**src/rtl/pkg_sv_sdr_types.sv**
```systemverilog
// pkg_sv_sdr_types: shared SDR datapath types (I/Q fixed-point pair, integrate-and-dump state).
`default_nettype none

package pkg_sv_sdr_types;

  localparam int IQ_FIX_W = 16;

  typedef struct packed {
    logic signed [IQ_FIX_W-1:0] i;
    logic signed [IQ_FIX_W-1:0] q;
  } t_iq_fix;

  typedef enum logic [0:0] {
    ACCUM = 1'b0,
    FULL  = 1'b1
  } t_iqd_state;

endpackage

`default_nettype wire

```
**src/rtl/iq_shift_sat.sv**
```systemverilog
// iq_shift_sat: arithmetic right shift and saturation of one signed component.
// Define IQ_DUMP_ROUND_EN to add round-half-up ahead of the shift.
`default_nettype none

module iq_shift_sat #(
  parameter int IN_W  = 22,
  parameter int OUT_W = 16,
  parameter int SH_W  = 5
) (
  input  logic signed [IN_W-1:0]  din,
  input  logic        [SH_W-1:0]  shift,
  output logic signed [OUT_W-1:0] dout,
  output logic                    sat
);

`ifdef IQ_DUMP_ROUND_EN
  // One guard bit so the rounding bias can never wrap the sum.
  localparam int EW = IN_W + 1;
  logic signed [EW-1:0] bias;
  logic signed [EW-1:0] ext;

  always_comb begin
    bias = '0;
    if (shift != '0) bias = EW'(1) << (shift - SH_W'(1));
    ext = {din[IN_W-1], din} + bias;
  end
`else
  localparam int EW = IN_W;
  logic signed [EW-1:0] ext;

  assign ext = din;
`endif

  localparam logic signed [EW-1:0] MAX_V = EW'((longint'(1) << (OUT_W-1)) - 1);
  localparam logic signed [EW-1:0] MIN_V = ~MAX_V;

  logic signed [EW-1:0] shifted;

  always_comb begin
    shifted = ext >>> shift;
`ifdef IQ_DUMP_ROUND_EN
    // Beyond IN_W the bias alone exceeds any sum, so the rounded result is exactly zero.
    if (32'(shift) > 32'(IN_W)) shifted = '0;
`endif
    sat  = 1'b0;
    dout = shifted[OUT_W-1:0];
    if (shifted > MAX_V) begin
      dout = MAX_V[OUT_W-1:0];
      sat  = 1'b1;
    end else if (shifted < MIN_V) begin
      dout = MIN_V[OUT_W-1:0];
      sat  = 1'b1;
    end
  end

endmodule

`default_nettype wire

```
**src/rtl/iq_integrate_dump.sv**
```systemverilog
// iq_integrate_dump: integrate-and-dump I/Q decimator with valid/ready flow control.
// Optional feature macro: IQ_DUMP_ROUND_EN (round half up before scaling; default truncates).
`default_nettype none

module iq_integrate_dump
  import pkg_sv_sdr_types::*;
#(
  parameter int IQ_W  = 16,
  parameter int N_MAX = 64,
  parameter int ACC_W = IQ_W + $clog2(N_MAX)
) (
  input  logic                         iclk,
  input  logic                         irst_n,
  input  logic [$clog2(N_MAX+1)-1:0]   iratio,
  input  logic [$clog2(ACC_W)-1:0]     ishift,
  input  logic                         i_valid,
  output logic                         o_ready_in,
  input  logic signed [IQ_W-1:0]       i_i,
  input  logic signed [IQ_W-1:0]       i_q,
  output logic                         o_valid,
  input  logic                         i_ready_out,
  output logic signed [IQ_W-1:0]       o_i,
  output logic signed [IQ_W-1:0]       o_q,
  output logic                         o_sat
);

  localparam int RW = $clog2(N_MAX+1);
  localparam int SW = $clog2(ACC_W);

  logic signed [ACC_W-1:0] acc_i;
  logic signed [ACC_W-1:0] acc_q;
  logic signed [ACC_W-1:0] sum_i;
  logic signed [ACC_W-1:0] sum_q;
  logic        [RW-1:0]    cnt;
  logic        [RW-1:0]    ratio_lat;
  logic        [RW-1:0]    ratio_eff;
  logic        [RW-1:0]    ratio_cur;
  t_iqd_state              state;
  logic                    last;
  logic                    stall;
  logic                    in_xfer;
  logic                    load;
  logic signed [IQ_W-1:0]  sc_i;
  logic signed [IQ_W-1:0]  sc_q;
  logic                    sat_i;
  logic                    sat_q;
  logic                    unused_full;

  always_comb begin
    if (iratio == '0)
      ratio_eff = RW'(1);
    else if (32'(iratio) > 32'(N_MAX))
      ratio_eff = RW'(N_MAX);
    else
      ratio_eff = iratio;
  end

  // At the start of a run the ratio that will be latched is the live one.
  assign ratio_cur = (cnt == '0) ? ratio_eff : ratio_lat;
  assign last      = (cnt == ratio_cur - RW'(1));
  assign stall     = last && o_valid && !i_ready_out;
  assign o_ready_in = !stall;
  assign in_xfer   = i_valid && !stall;
  assign load      = in_xfer && last;

  assign sum_i = acc_i + {{(ACC_W-IQ_W){i_i[IQ_W-1]}}, i_i};
  assign sum_q = acc_q + {{(ACC_W-IQ_W){i_q[IQ_W-1]}}, i_q};

  iq_shift_sat #(
    .IN_W  (ACC_W),
    .OUT_W (IQ_W),
    .SH_W  (SW)
  ) u_sat_i (
    .din   (sum_i),
    .shift (ishift),
    .dout  (sc_i),
    .sat   (sat_i)
  );

  iq_shift_sat #(
    .IN_W  (ACC_W),
    .OUT_W (IQ_W),
    .SH_W  (SW)
  ) u_sat_q (
    .din   (sum_q),
    .shift (ishift),
    .dout  (sc_q),
    .sat   (sat_q)
  );

  always_ff @(posedge iclk or negedge irst_n) begin
    if (!irst_n) begin
      state     <= ACCUM;
      acc_i     <= '0;
      acc_q     <= '0;
      cnt       <= '0;
      ratio_lat <= RW'(1);
      o_valid   <= 1'b0;
      o_i       <= '0;
      o_q       <= '0;
      o_sat     <= 1'b0;
    end else begin
      state <= (i_valid && stall) ? FULL : ACCUM;

      if (in_xfer) begin
        if (cnt == '0) ratio_lat <= ratio_eff;
        if (last) begin
          acc_i <= '0;
          acc_q <= '0;
          cnt   <= '0;
        end else begin
          acc_i <= sum_i;
          acc_q <= sum_q;
          cnt   <= cnt + RW'(1);
        end
      end

      // A load in the same cycle as a drain simply replaces the old sample.
      if (load) begin
        o_valid <= 1'b1;
        o_i     <= sc_i;
        o_q     <= sc_q;
        o_sat   <= sat_i | sat_q;
      end else if (i_ready_out) begin
        o_valid <= 1'b0;
      end
    end
  end

  assign unused_full = (state == FULL);

endmodule

`default_nettype wire

```
**config.mk**
```make
export PLATFORM = ihp-sg13g2
export DESIGN_NAME = iq_integrate_dump
export DESIGN_NICKNAME = d
export VERILOG_FILES = /design/src/rtl/pkg_sv_sdr_types.sv /design/src/rtl/iq_shift_sat.sv /design/src/rtl/iq_integrate_dump.sv
export SDC_FILE = /design/constraint.sdc
export NUM_CORES = 1
export LEC_CHECK = 0
export ABC_AREA = 1
export ABC_CLOCK_PERIOD_IN_PS = 6800
export BUFFER_PORTS_ARGS = -buffer_cell sg13g2_buf_2
export CORE_MARGIN = 35
export CORE_UTILIZATION = 45
export CTS_CLUSTER_DIAMETER = 50
export DETAILED_ROUTE_END_ITERATION = 16
export PLACE_DENSITY = 0.62
export SLEW_MARGIN = 20
export SYNTH_ARGS = -nofsm -noshare
export SYNTH_HDL_FRONTEND = slang
export SYNTH_SLANG_ARGS = --single-unit
```
**constraint.sdc**
```tcl
create_clock -name iclk -period 6.8 [get_ports iclk]
set_input_delay 1.02 -clock iclk [delete_from_list [all_inputs] [get_ports iclk]]
set_output_delay 1.02 -clock iclk [all_outputs]
set_load 0.02 [all_outputs]
```
=== After elaboration in Yosys (flattened, before gate mapping) ===
Cells that the tools add are included.

* Output and inout bits: 35
* Memory bits (read-only): 0
* Register bits: 92
* RAM bits: 0
* Word-level logic and storage cells: 46
* Memories: 0
* Latch bits: 0
* Bits of input ports: 48

* Multipliers: 0
* Reduce and logical (&&, ||, !) cells: 9
* Shift-type cells: 2
* Multiplexer cells: 16
* Equality and inequality tests: 1
* Div/mod/pow operators: 0
* $add $sub $neg: 4
* Bitwise operators: 1
* $lt $le $gt $ge: 5

{| class="wikitable"
|+ Operator list
! operator !! number
|-
| $mux W16 || 4
|-
| $add A22 B22 Y22 || 2
|-
| $gt A22 B16 Y1 const B || 2
|-
| $lt A22 B16 Y1 const B || 2
|-
| $mux W22 || 2
|-
| $sshr A22 B5 Y22 || 2
|-
| $mux W7 || 4
|-
| $logic_not A7 Y1 || 2
|-
| $add A7 B1 Y7 const B || 1
|-
| $eq A7 B7 Y1 || 1
|-
| $gt A7 B7 Y1 const B || 1
|-
| $sub A7 B1 Y7 const B || 1
|-
| $mux W1 || 6
|-
| $logic_and A1 B1 Y1 || 4
|-
| $logic_not A1 Y1 || 2
|-
| $reduce_bool A2 Y1 || 1
|-
| $or A1 B1 Y1 || 1
|}

=== Logic depth before layout (Yosys ltp) ===
Gate-level depths: netlist of the first run.

* Depth in word-level cells: 12
* Gate-level depth with buffers: 40
* Mapped depth without buffers: 39

=== Modules after synthesis ===
A second synthesis of the first run with hierarchy kept.

* Cell total of the unflattened synthesis: 1163
* Area, all modules: 14573.1 um^2

{| class="wikitable"
|+ By module, submodules not included
! module !! cells an instance !! area an instance (um^2) !! times used !! sequential area each (um^2)
|-
| iq_integrate_dump || 677 || 10037.1 || 1 || 4507.0
|-
| iq_shift_sat || 243 || 2268.0 || 2 || 0.0
|}

=== Least setup slack after synthesis of the first run ===
Ideal clock, no wire load.

* Kind: input port to flip-flop
* Start: input i_i[0]
* End: register o_i[14]
* Buffers on the path: 2
* Data arrival time: 3.300 ns
* Cell stages on the path: 36
* Setup time: 0.130 ns
* Path slack: 3.370 ns
* Cells stage by stage: nand2_2 o21ai_1 nand2_1 nand2_1 nand2_1 nand2_2 nand2_2 nand2_1 nand3_1 nand2_2 nand2_1 nand2_2 nand2_1 nand2_2 nand2_2 nand2_1 nand2_1 nand2b_2 nand3_1 nand2_2 nand2_1 nand2_2 nand2_1 nand2_1 xor2_1 buf_8 nor2_2 inv_2 nand3_1 nand3_1 o21ai_1 a21oi_2 nor2_2 buf_4 nand2_1 o21ai_1

* Cells in the longest elaborated chain, start to end: 5
* Elaborated cells between the ends (all ways): 6

{| class="wikitable"
|+ Ends and longest elaborated chain
! what !! line !! text
|-
| start: declaration || iq_integrate_dump.sv:18 || <nowiki>input logic signed [IQ_W-1:0] i_i,</nowiki>
|-
| $add A22 B22 Y22 (*) || iq_integrate_dump.sv:66 || <nowiki>assign sum_i = acc_i + {{(ACC_W-IQ_W){i_i[IQ_W-1]}}, i_i};</nowiki>
|-
| $sshr A22 B5 Y22 (*) || iq_shift_sat.sv:40 || <nowiki>shifted = ext >>> shift;</nowiki>
|-
| $lt A22 B16 Y1 || iq_shift_sat.sv:50 || <nowiki>end else if (shifted < MIN_V) begin</nowiki>
|-
| $mux W16 || iq_shift_sat.sv:50 ||
|-
| $mux W16 (*) || iq_shift_sat.sv:47 || <nowiki>if (shifted > MAX_V) begin</nowiki>
|-
| end signal: assignment || iq_integrate_dump.sv:121 || <nowiki>o_i <= sc_i;</nowiki>
|-
| end: declaration || iq_integrate_dump.sv:22 || <nowiki>output logic signed [IQ_W-1:0] o_i,</nowiki>
|}

Mark *: on every way between the ends. The rest lies on a longest branch, timed or not.
A chain may end at the register's enable or synchronous reset.

=== Worst setup path in the final report of the first run ===
* Start: input i_i[0]
* End: register o_i[13]

The elaborated chain is that of the path after synthesis.

==> flow_metrics.tcl, run 1 <==
set metrics [dict create \
    wl_per_cell_um 23.49 \
    worst_slack_ps 2934 \
    wirelength_mm 31.05 \
    synthCells 1189 \
    drv_fanout 1 \
    ir_drop_mv 3.572 \
    min_path_type "reg -> reg" \
    fin_crit_sh 0.5685 \
    layout-drive-gt1-share 0.1346 \
    core_area_sq_um 29960 \
    whs_path_depth 2 \
    start_kind "primary input" \
    finClkSkew_ps 3.426 \
    drtPass1Iterations 4 \
    num_tap_cells 0 \
    cts_sinks 92 \
    area_growth_pct 11.67 \
    cts.reportedPaths.clkPinSlew_ps 30 \
    tns_ps 0 \
    switching_share 0.3808 \
    slowest_stage "xor2_1" \
    min_period_ps 3866 \
    rr_worst_depth 38 \
    comb_power_share 0.462 \
    wl_metal2_mm 15.73 \
    numCtsBuffers 17 \
    syn-cell-area_sq_um 14010 \
    grt_max_degree 17 \
    via_per_inst 5.914 \
    p_sw_mw 1.185 \
    p_seq_frac 0.368 \
    relSlewSlack 0.8616 \
    drc 0 \
    postCtsSetupRepairBufs 0 \
    vias 7818 \
    min_from "ratio_lat[6]$_DFFE_PN0P_" \
    path_class "in -> reg" \
    hold_viol 0 \
    rrSetupSlack_ps 3490 \
    cp_max_fo 8 \
    crit_top_cell "nand2_1" \
    wl_metal4_um 877 \
    post_cts_resize_count 0 \
    portBuffers 82 \
    power_density_nw_per_um2 198.8 \
    grt_setup_unrepaired "false" \
    place.gp.congestion 0.5123 \
    io_pins 83 \
    reg2reg_from "acc_i[0]$_DFFE_PN0P_" \
    p_leak_nw 953.5 \
    max_stage_delay_ps 230 \
    fmax_mhz 258.7 \
    cts_root_buffer "buf_8" \
    max_cap_violations 0 \
    worst_slew_pin_slew_ps 347.1 \
    antenna_found_initial 0 \
    ys_ff_latch 92 \
    yosysUniqueCellTypes 32 \
    endpoint_kind "register" \
    n_fill_cell 1889 \
    drt_iter0_drc 306 \
    die_h_um 246.5 \
    required_ps 6980 \
    grt-ovfl-total 0 \
    cts_max_level 4 \
    track_usage 0.06729 \
    yosysSeqAreaShare 0.3216 \
    totalPowerFinal_mw 3.110 \
    outcome "complete, but fails checks" \
    syn_avg_cell_area_sq_um 11.79 \
    grt_pass1_vias 7900 \
    rows 45 \
    power.internal_mw 1.925 \
    wl_metal3_mm 14.44 \
    place_inst 1301 \
    antenna_cells 0 \
    clkPwrFrac 0.170 \
    fin_nets 1368 \
    slew_violations 0 \
    instances_no_fill 1322 \
    layout_common_cells "nand2_1, o21ai_1, inv_1" \
    violations "max-fanout violations" \
    final_core_util 0.5222 \
    die_w_um 246.5 \
    ant_nets 0 \
    initial_core_util 0.4676 \
    grt_pass1_wl_mm 48.52 \
    postCtsHoldBufs 0 \
    place_ws_ps 2658 \
    layout_commonest_cell "nand2_1" \
    cts_tree "done" \
    crit_arrival_ps 4050 \
    clock_latency_ps 300 \
    dp.final_hpwl_mm 25.93 \
    die-area_sq_um 60740 \
    syn_nets 1237 \
    cts_buffer_depth 2 \
    min_to "ratio_lat[6]$_DFFE_PN0P_" \
    setup_viol 0 \
    yosys_warnings 1 \
    r2r-end "o_i[13]$_DFFE_PN0P_" \
]
cells in the mapped netlist:
cell type / count / share of area
nand2b_2: 3 / 0.0031
nor4_1: 2 / 0.0016
a21oi_2: 11 / 0.011
nor2_1: 107 / 0.055
or2_1: 5 / 0.0032
nand3_1: 75 / 0.049
buf_1: 44 / 0.023
nand2_1: 267 / 0.14
and2_1: 11 / 0.0071
nand4_1: 1 / 0.00078
a221oi_1: 10 / 0.010
nand3b_1: 1 / 0.00091
nand2_2: 53 / 0.041
inv_1: 115 / 0.045
nor2_2: 5 / 0.0039
a21oi_1: 77 / 0.050
nand2b_1: 17 / 0.011
and3_1: 2 / 0.0018
mux2_1: 3 / 0.0039
a22oi_1: 7 / 0.0054
o21ai_1: 157 / 0.10
xnor2_1: 34 / 0.035
buf_4: 5 / 0.0052
nor2b_1: 20 / 0.013
xor2_1: 31 / 0.032
a21o_1: 6 / 0.0054
nor3_1: 11 / 0.0071
buf_8: 3 / 0.0050
inv_4: 1 / 0.00078
inv_2: 6 / 0.0031
buf_2: 7 / 0.0045
dfrbpq_1: 92 / 0.32
cell type report:
cell class	instances	area [sq um]	area share
inverters	122	680.4	0.04348
clock buffers	17	749.3	0.04789
clock inverters	4	21.77	0.001391
multi-input cells	916	8299	0.5304
flip-flops and latches	92	4507	0.2880
repair buffers	171	1390	0.08882
flip-flops by register name, summed over array words and instances, names as in the netlist:
| register | flops |
|---|---|
| acc_i | 22 |
| acc_q | 22 |
| o_i | 16 |
| o_q | 16 |
| cnt | 7 |
| ratio_lat | 7 |
| o_sat | 1 |
| o_valid | 1 |
metal layers:
metal,GRT usage,up-vias,share of wire
Metal1,-,4158,-
Metal2,0.1555,3506,0.51
Metal3,0.1157,150,0.46
Metal4,0.001395,4,0.028
Metal5,0,-,0.00032
metrics by stage:
step / hold slack (ps) / cell area, sq um
final: 288.4 / 15650
after global routing: 306.2 / 15650
after CTS: 291.5 / 15650
after detailed placement: 282.8 / 14880
after global placement: 279.1 / 14880
after floorplan: 265.7 / 14010
power by group through the flow:
stage / clock network (mW) / registers (mW) / logic (mW)
floorplan: 0 / 1.17 / 1.04
global placement: 0 / 1.15 / 1.43
detailed placement: 0 / 1.15 / 1.43
CTS: 0.538 / 1.15 / 1.44
global route: 0.560 / 1.17 / 1.62
finish: 0.529 / 1.14 / 1.44
critical path: cells and delay by family:
kind | cells | cell delay, ps
buf+inv | 4 | 580
compound gates | 2 | 200
simple gates | 32 | 2010
xor+xnor | 1 | 230
kinds of logic (layout without fill, tap and decap cells):
kind of cell,after synthesis,count (layout),synth area share
xor+xnor,65,65,0.06733
flops,92,92,0.3216
buf+inv,181,314,0.08611
compound gates,268,268,0.1841
simple gates,580,580,0.3369
mux,3,3,0.003885
how the worst max path moves through the flow:
stage                                      to  startpoint  slack [ps]
after CTS                 o_i[14]$_DFFE_PN0P_      i_i[0]        2970
after global placement    o_i[13]$_DFFE_PN0P_      i_i[0]        2680
after detailed placement   o_i[8]$_DFFE_PN0P_      i_i[0]        2660
final                     o_i[13]$_DFFE_PN0P_      i_i[0]        2930
after global routing      o_i[14]$_DFFE_PN0P_      i_i[0]        2550
after floorplan           o_i[14]$_DFFE_PN0P_      i_i[0]        3370
No activity file was read; power rests on OpenSTA's default activity.
==> inputs of run 2 (changes only) <==
ABC_CLOCK_PERIOD_IN_PS = 3700   (was 6800)
clock period = 3.7 ns   (was 6.8 ns; I/O delays follow)
==> flow_metrics.tcl, run 2 (synthesized netlist as in run 1, its figures left out) <==
set metrics [dict create \
    outcome "complete, but fails checks" \
    violations "max-fanout violations" \
    ir_drop_mv 10.59 \
    io_pins 83 \
    drt_iter0_drc 357 \
    fin_crit_sh 0.8847 \
    seqCellArea_sq_um 4507 \
    start_kind "primary input" \
    cts_max_level 4 \
    track_usage 0.06867 \
    grt_setup_unrepaired "false" \
    layout-drive-gt1-share 0.1374 \
    crit_arrival_ps 3430 \
    max_stage_delay_ps 240 \
    cts_root_buffer "buf_8" \
    slew_violations 0 \
    whs_path_depth 2 \
    setup_viol 0 \
    grt_pass1_wl_mm 49.90 \
    layout_common_cells "nand2_1, o21ai_1, inv_1" \
    grt-ovfl-total 0 \
    grt_pass1_vias 7815 \
    fin_nets 1371 \
    power_density_nw_per_um2 366.1 \
    grt_max_degree 17 \
    cp_max_fo 7 \
    clock_latency_ps 310 \
    path_class "in -> reg" \
    min_period_ps 3273 \
    slowest_stage "nor2b_1" \
    ant_nets 0 \
    vias 7718 \
    dp.final_hpwl_mm 26.19 \
    place_ws_ps 35.28 \
    rr_worst_depth 37 \
    finClkSkew_ps 24.88 \
    tns_ps 0 \
    max_cap_violations 0 \
    fmax_mhz 305.5 \
    n_fill_cell 1863 \
    drtPass1Iterations 4 \
    die-area_sq_um 60740 \
    antenna_found_initial 0 \
    via_per_inst 5.825 \
    worst_slew_pin_slew_ps 325.4 \
    cts_tree "done" \
    cts_sinks 92 \
    crit_top_cell "nand2_1" \
    min_path_type "reg -> reg" \
    portBuffers 82 \
    layout_commonest_cell "nand2_1" \
    rows 45 \
    relSlewSlack 0.8702 \
    wirelength_mm 31.31 \
    cts_buffer_depth 2 \
    p_leak_nw 957.1 \
    area_growth_pct 11.98 \
    drv_fanout 1 \
    die_h_um 246.5 \
    endpoint_kind "register" \
    die_w_um 246.5 \
    worst_slack_ps 426.6 \
    final_core_util 0.5236 \
    top_regs "acc_i: 22 flops, acc_q: 22 flops" \
    num_tap_cells 0 \
    initial_core_util 0.4676 \
    post_cts_resize_count 0 \
    multiInputGateArea_sq_um 8299 \
    place.gp.congestion 0.5118 \
    antenna_cells 0 \
    core_area_sq_um 29960 \
    hold_viol 0 \
    required_ps 3860 \
    wl_per_cell_um 23.63 \
    numCtsBuffers 17 \
    cts.reportedPaths.clkPinSlew_ps 30 \
    drc 0 \
]
==> run 2: metal layers <==
metal,track usage,up-vias,wire (um)
Metal3,0.1151,109,14270
Metal1,-,4161,-
Metal2,0.1630,3448,16460
Metal5,0,-,0
Metal4,0.0009069,0,574
==> run 2: worst paths after layout <==
| path | start | endpoint | slack (ps) |
|---|---|---|---|
| min | ratio_lat[4]$_DFFE_PN0P_ | ratio_lat[4]$_DFFE_PN0P_ | 290 |
| max in group asynchronous | irst_n | acc_i[4]$_DFFE_PN0P_ | 2390 |
| min reg2reg | ratio_lat[4]$_DFFE_PN0P_ | ratio_lat[4]$_DFFE_PN0P_ | 290 |
| min in group asynchronous | irst_n | o_i[14]$_DFFE_PN0P_ | 460 |
| max reg2reg | acc_i[0]$_DFFE_PN0P_ | o_i[9]$_DFFE_PN0P_ | 510 |
| max | i_i[0] | o_i[9]$_DFFE_PN0P_ | 430 |
==> run 2: final cells by class <==
type / count / share of cell area
Timing Repair Buffer: 174 / 0.09135
Inverter: 122 / 0.04336
Sequential cell: 92 / 0.2872
Multi-Input combinational cell: 916 / 0.5289
Clock buffer: 17 / 0.04776
Clock inverter: 4 / 0.001388
==> run 2: repair_timing <==
action                                  4_1_cts  5_1_grt
hold buffers                                  0        0
endpoints found under the setup margin        0        5
setup buffers                                 0        2
==> run 2: metrics by stage <==
| step | area (sq um) | std cells | hold slack, ps | power (mW) |
|---|---|---|---|---|
| 2_1_floorplan | 14010 | 1189 | 265.7 | 4.072 |
| 3_3_place_gp | 14900 | 1302 | 279.3 | 4.758 |
| 3_5_place_dp | 14900 | 1302 | 282.1 | 4.774 |
| 4_1_cts | 15670 | 1323 | 291.2 | 5.767 |
| 5_1_grt | 15690 | 1325 | 307.1 | 6.207 |
| 6_report | 15690 | 1325 | 288.4 | 5.744 |
==> run 2: critical path: cells and delay by family <==
kind | cells | cell delay (ps)
AND/OR/NAND/NOR | 32 | 2170
AO/OA/AOI/OAI | 3 | 300
buffers and inverters | 2 | 270
XOR/XNOR | 1 | 110
==> run 2: report_power, final <==
group / switching, mW / internal (mW)
clock network: 0.317 / 0.651
registers: 0.186 / 1.92
logic: 1.69 / 0.979
==> inputs of run 3 (changes only) <==
ABC_AREA = not set   (was 1)
CORE_MARGIN = not set   (was 35)
PLACE_DENSITY = 0.6   (was 0.62)
==> flow_metrics.tcl, run 3 <==
set metrics [dict create \
    outcome "complete, but fails checks" \
    violations "max-fanout violations" \
    relSlewSlack 0.8305 \
    cts_max_level 4 \
    synth_commonest_cells "o21ai_1, nand2_1, nor2_1" \
    synth_top_area_frac 0.2228 \
    ant_nets 0 \
    cp_max_fo 8 \
    io_pins 83 \
    postCtsSetupRepairBufs 0 \
    track_usage 0.09579 \
    seqCellArea_sq_um 4507 \
    drtPass1Iterations 5 \
    synthCells 1523 \
    start_kind "primary input" \
    cts_buffer_depth 2 \
    min_path_type "reg -> reg" \
    area_growth_pct -0.05362 \
    n_fill_cell 2772 \
    die_w_um 247.0 \
    via_per_inst 6.878 \
    p_leak_nw 1570 \
    antenna_found_initial 0 \
    crit_top_cell "buf_1" \
    yosysSeqAreaShare 0.2228 \
    cts_root_buffer "buf_8" \
    slew_violations 0 \
    yosys_warnings 1 \
    crit_arrival_ps 3300 \
    power.internal_mw 4.090 \
    drc 0 \
    wl_metal3_mm 22.41 \
    grt_pass1_vias 10750 \
    portBuffers 82 \
    synth_most_common_cell "o21ai_1" \
    power_density_nw_per_um2 344.3 \
    switching_share 0.4122 \
    wl_per_cell_um 28.97 \
    totalPowerFinal_mw 6.961 \
    worst_slew_pin_slew_ps 425.0 \
    slowest_stage "a21o_1" \
    endpoint_kind "register" \
    grt_max_degree 17 \
    path_class "in -> reg" \
    drt_iter0_drc 831 \
    grt-ovfl-total 0 \
    vias 10590 \
    syn-cell-area_sq_um 20230 \
    post_cts_resize_count 0 \
    top_regs "acc_i: 22 flops, acc_q: 22 flops" \
    max_stage_delay_ps 250 \
    fin_crit_sh 0.8437 \
    final_area_sq_um 20220 \
    wl_metal4_mm 1.491 \
    p_seq_frac 0.303 \
    drv_fanout 1 \
    dp.final_hpwl_mm 35.81 \
    grt_pass1_wl_mm 69.77 \
    required_ps 3870 \
    min_period_ps 3122 \
    clock_latency_ps 310 \
    core_area_sq_um 44010 \
    whs_ps 278.9 \
    num_tap_cells 0 \
    wl_metal2_mm 20.66 \
    finClkSkew_ps 14.77 \
    die-area_sq_um 61020 \
    place_area_sq_um 19450 \
    hold_viol 0 \
    wirelength_mm 44.59 \
    cts_sinks 92 \
    place.gp.congestion 0.5183 \
    numCtsBuffers 17 \
    highest_layer "Metal5" \
    p_sw_mw 2.869 \
    initial_core_util 0.4597 \
    die_h_um 247.0 \
    fmax_mhz 320.3 \
    syn_avg_cell_area_sq_um 13.28 \
    comb_power_share 0.552 \
    ir_drop_mv 4.079 \
    rows 55 \
    antenna_cells 0 \
    max_cap_violations 0 \
    cts.reportedPaths.clkPinSlew_ps 30 \
    layout-drive-gt1-share 0.08577 \
    post-synth-top-area-cell "dfrbpq_1" \
    crit_path_cell_trace "buf_2 -> a22oi_1 -> nor4_2 -> or2_1 -> a21o_1 -> buf_1 -> buf_1 -> a21oi_1 -> nand2_1 -> xnor2_1 -> mux4_1 -> a22oi_1 -> nand4_1 -> a21o_1 -> buf_1 -> o21ai_1" \
    grt_setup_unrepaired "false" \
    ys_ff_latch 92 \
    clkPwrFrac 0.145 \
    syn_nets 1571 \
    cts_tree "done" \
    multiInputGateArea_sq_um 12850 \
    synthTopCellsByArea "dfrbpq_1, mux4_1, o21ai_1" \
    layout_commonest_cell "o21ai_1" \
    synth_ff_type "dfrbpq_1" \
    fin_nets 1585 \
    setup_viol 0 \
    postCtsHoldBufs 0 \
    tns_ps 0 \
    layout_common_cells "o21ai_1, nand2_1, nor2_1, buf_1, dfrbpq_1" \
    yosysUniqueCellTypes 42 \
]
## run 3: metal layers
metal   track usage  vias to the layer above
Metal4     0.001495                        4
Metal3       0.1722                      274
Metal5            0                        -
Metal2       0.2128                     4875
Metal1            -                     5432
## run 3: logic make-up after synthesis
group | synth area share
DFF | 0.2228
buffers and inverters | 0.1420
xor gates and xnor gates | 0.07464
muxes | 0.1093
AOI/OAI and AO/OA | 0.2086
and+or+nand+nor | 0.2427
## run 3: final timing paths
path / slack, ps / from / cells after the start / end
max: 580 / i_i[1] / 16 / o_i[6]$_DFFE_PN0P_
min: 280 / o_i[0]$_DFFE_PN0P_ / 2 / o_i[0]$_DFFE_PN0P_
max reg2reg: 660 / acc_i[1]$_DFFE_PN0P_ / 15 / o_i[6]$_DFFE_PN0P_
min reg2reg: 280 / o_i[0]$_DFFE_PN0P_ / 2 / o_i[0]$_DFFE_PN0P_
max in group asynchronous: 2370 / irst_n / 4 / ratio_lat[4]$_DFFE_PN0P_
min in group asynchronous: 580 / irst_n / 1 / acc_i[8]$_DFFE_PN0P_
## run 3: final cells by class
cell class,count,area share
Clock buffer,17,0.03706
Clock inverter,4,0.001077
Inverter,81,0.02190
Multi-Input combinational cell,1139,0.6356
Sequential cell,92,0.2229
Timing Repair Buffer,206,0.08149
## run 3: critical path, delay by kind of cell
family | cells | cell delay [ps]
mux | 1 | 210
buf+inv | 4 | 620
xor+xnor | 1 | 90
simple gates | 4 | 760
compound gates | 6 | 1040
## run 3: through the flow
step                std cells  setup slack (ps)    util
floorplan                1523             894.8       -
global placement         1518             409.9  0.4419
detailed placement       1518             338.7  0.4419
CTS                      1539             677.3  0.4594
global route             1539             369.8  0.4594
finish                   1539             578.4  0.4594
## run 3: power groups by stage
stage                     registers [mW]  clock network, mW  logic (mW)
after floorplan                     1.98                  0        3.34
after global placement              2.11                  0        3.77
after detailed placement            2.12                  0        3.80
after CTS                           2.11               1.02        3.82
after global routing                2.15               1.06        4.24
final                               2.11               1.01        3.85
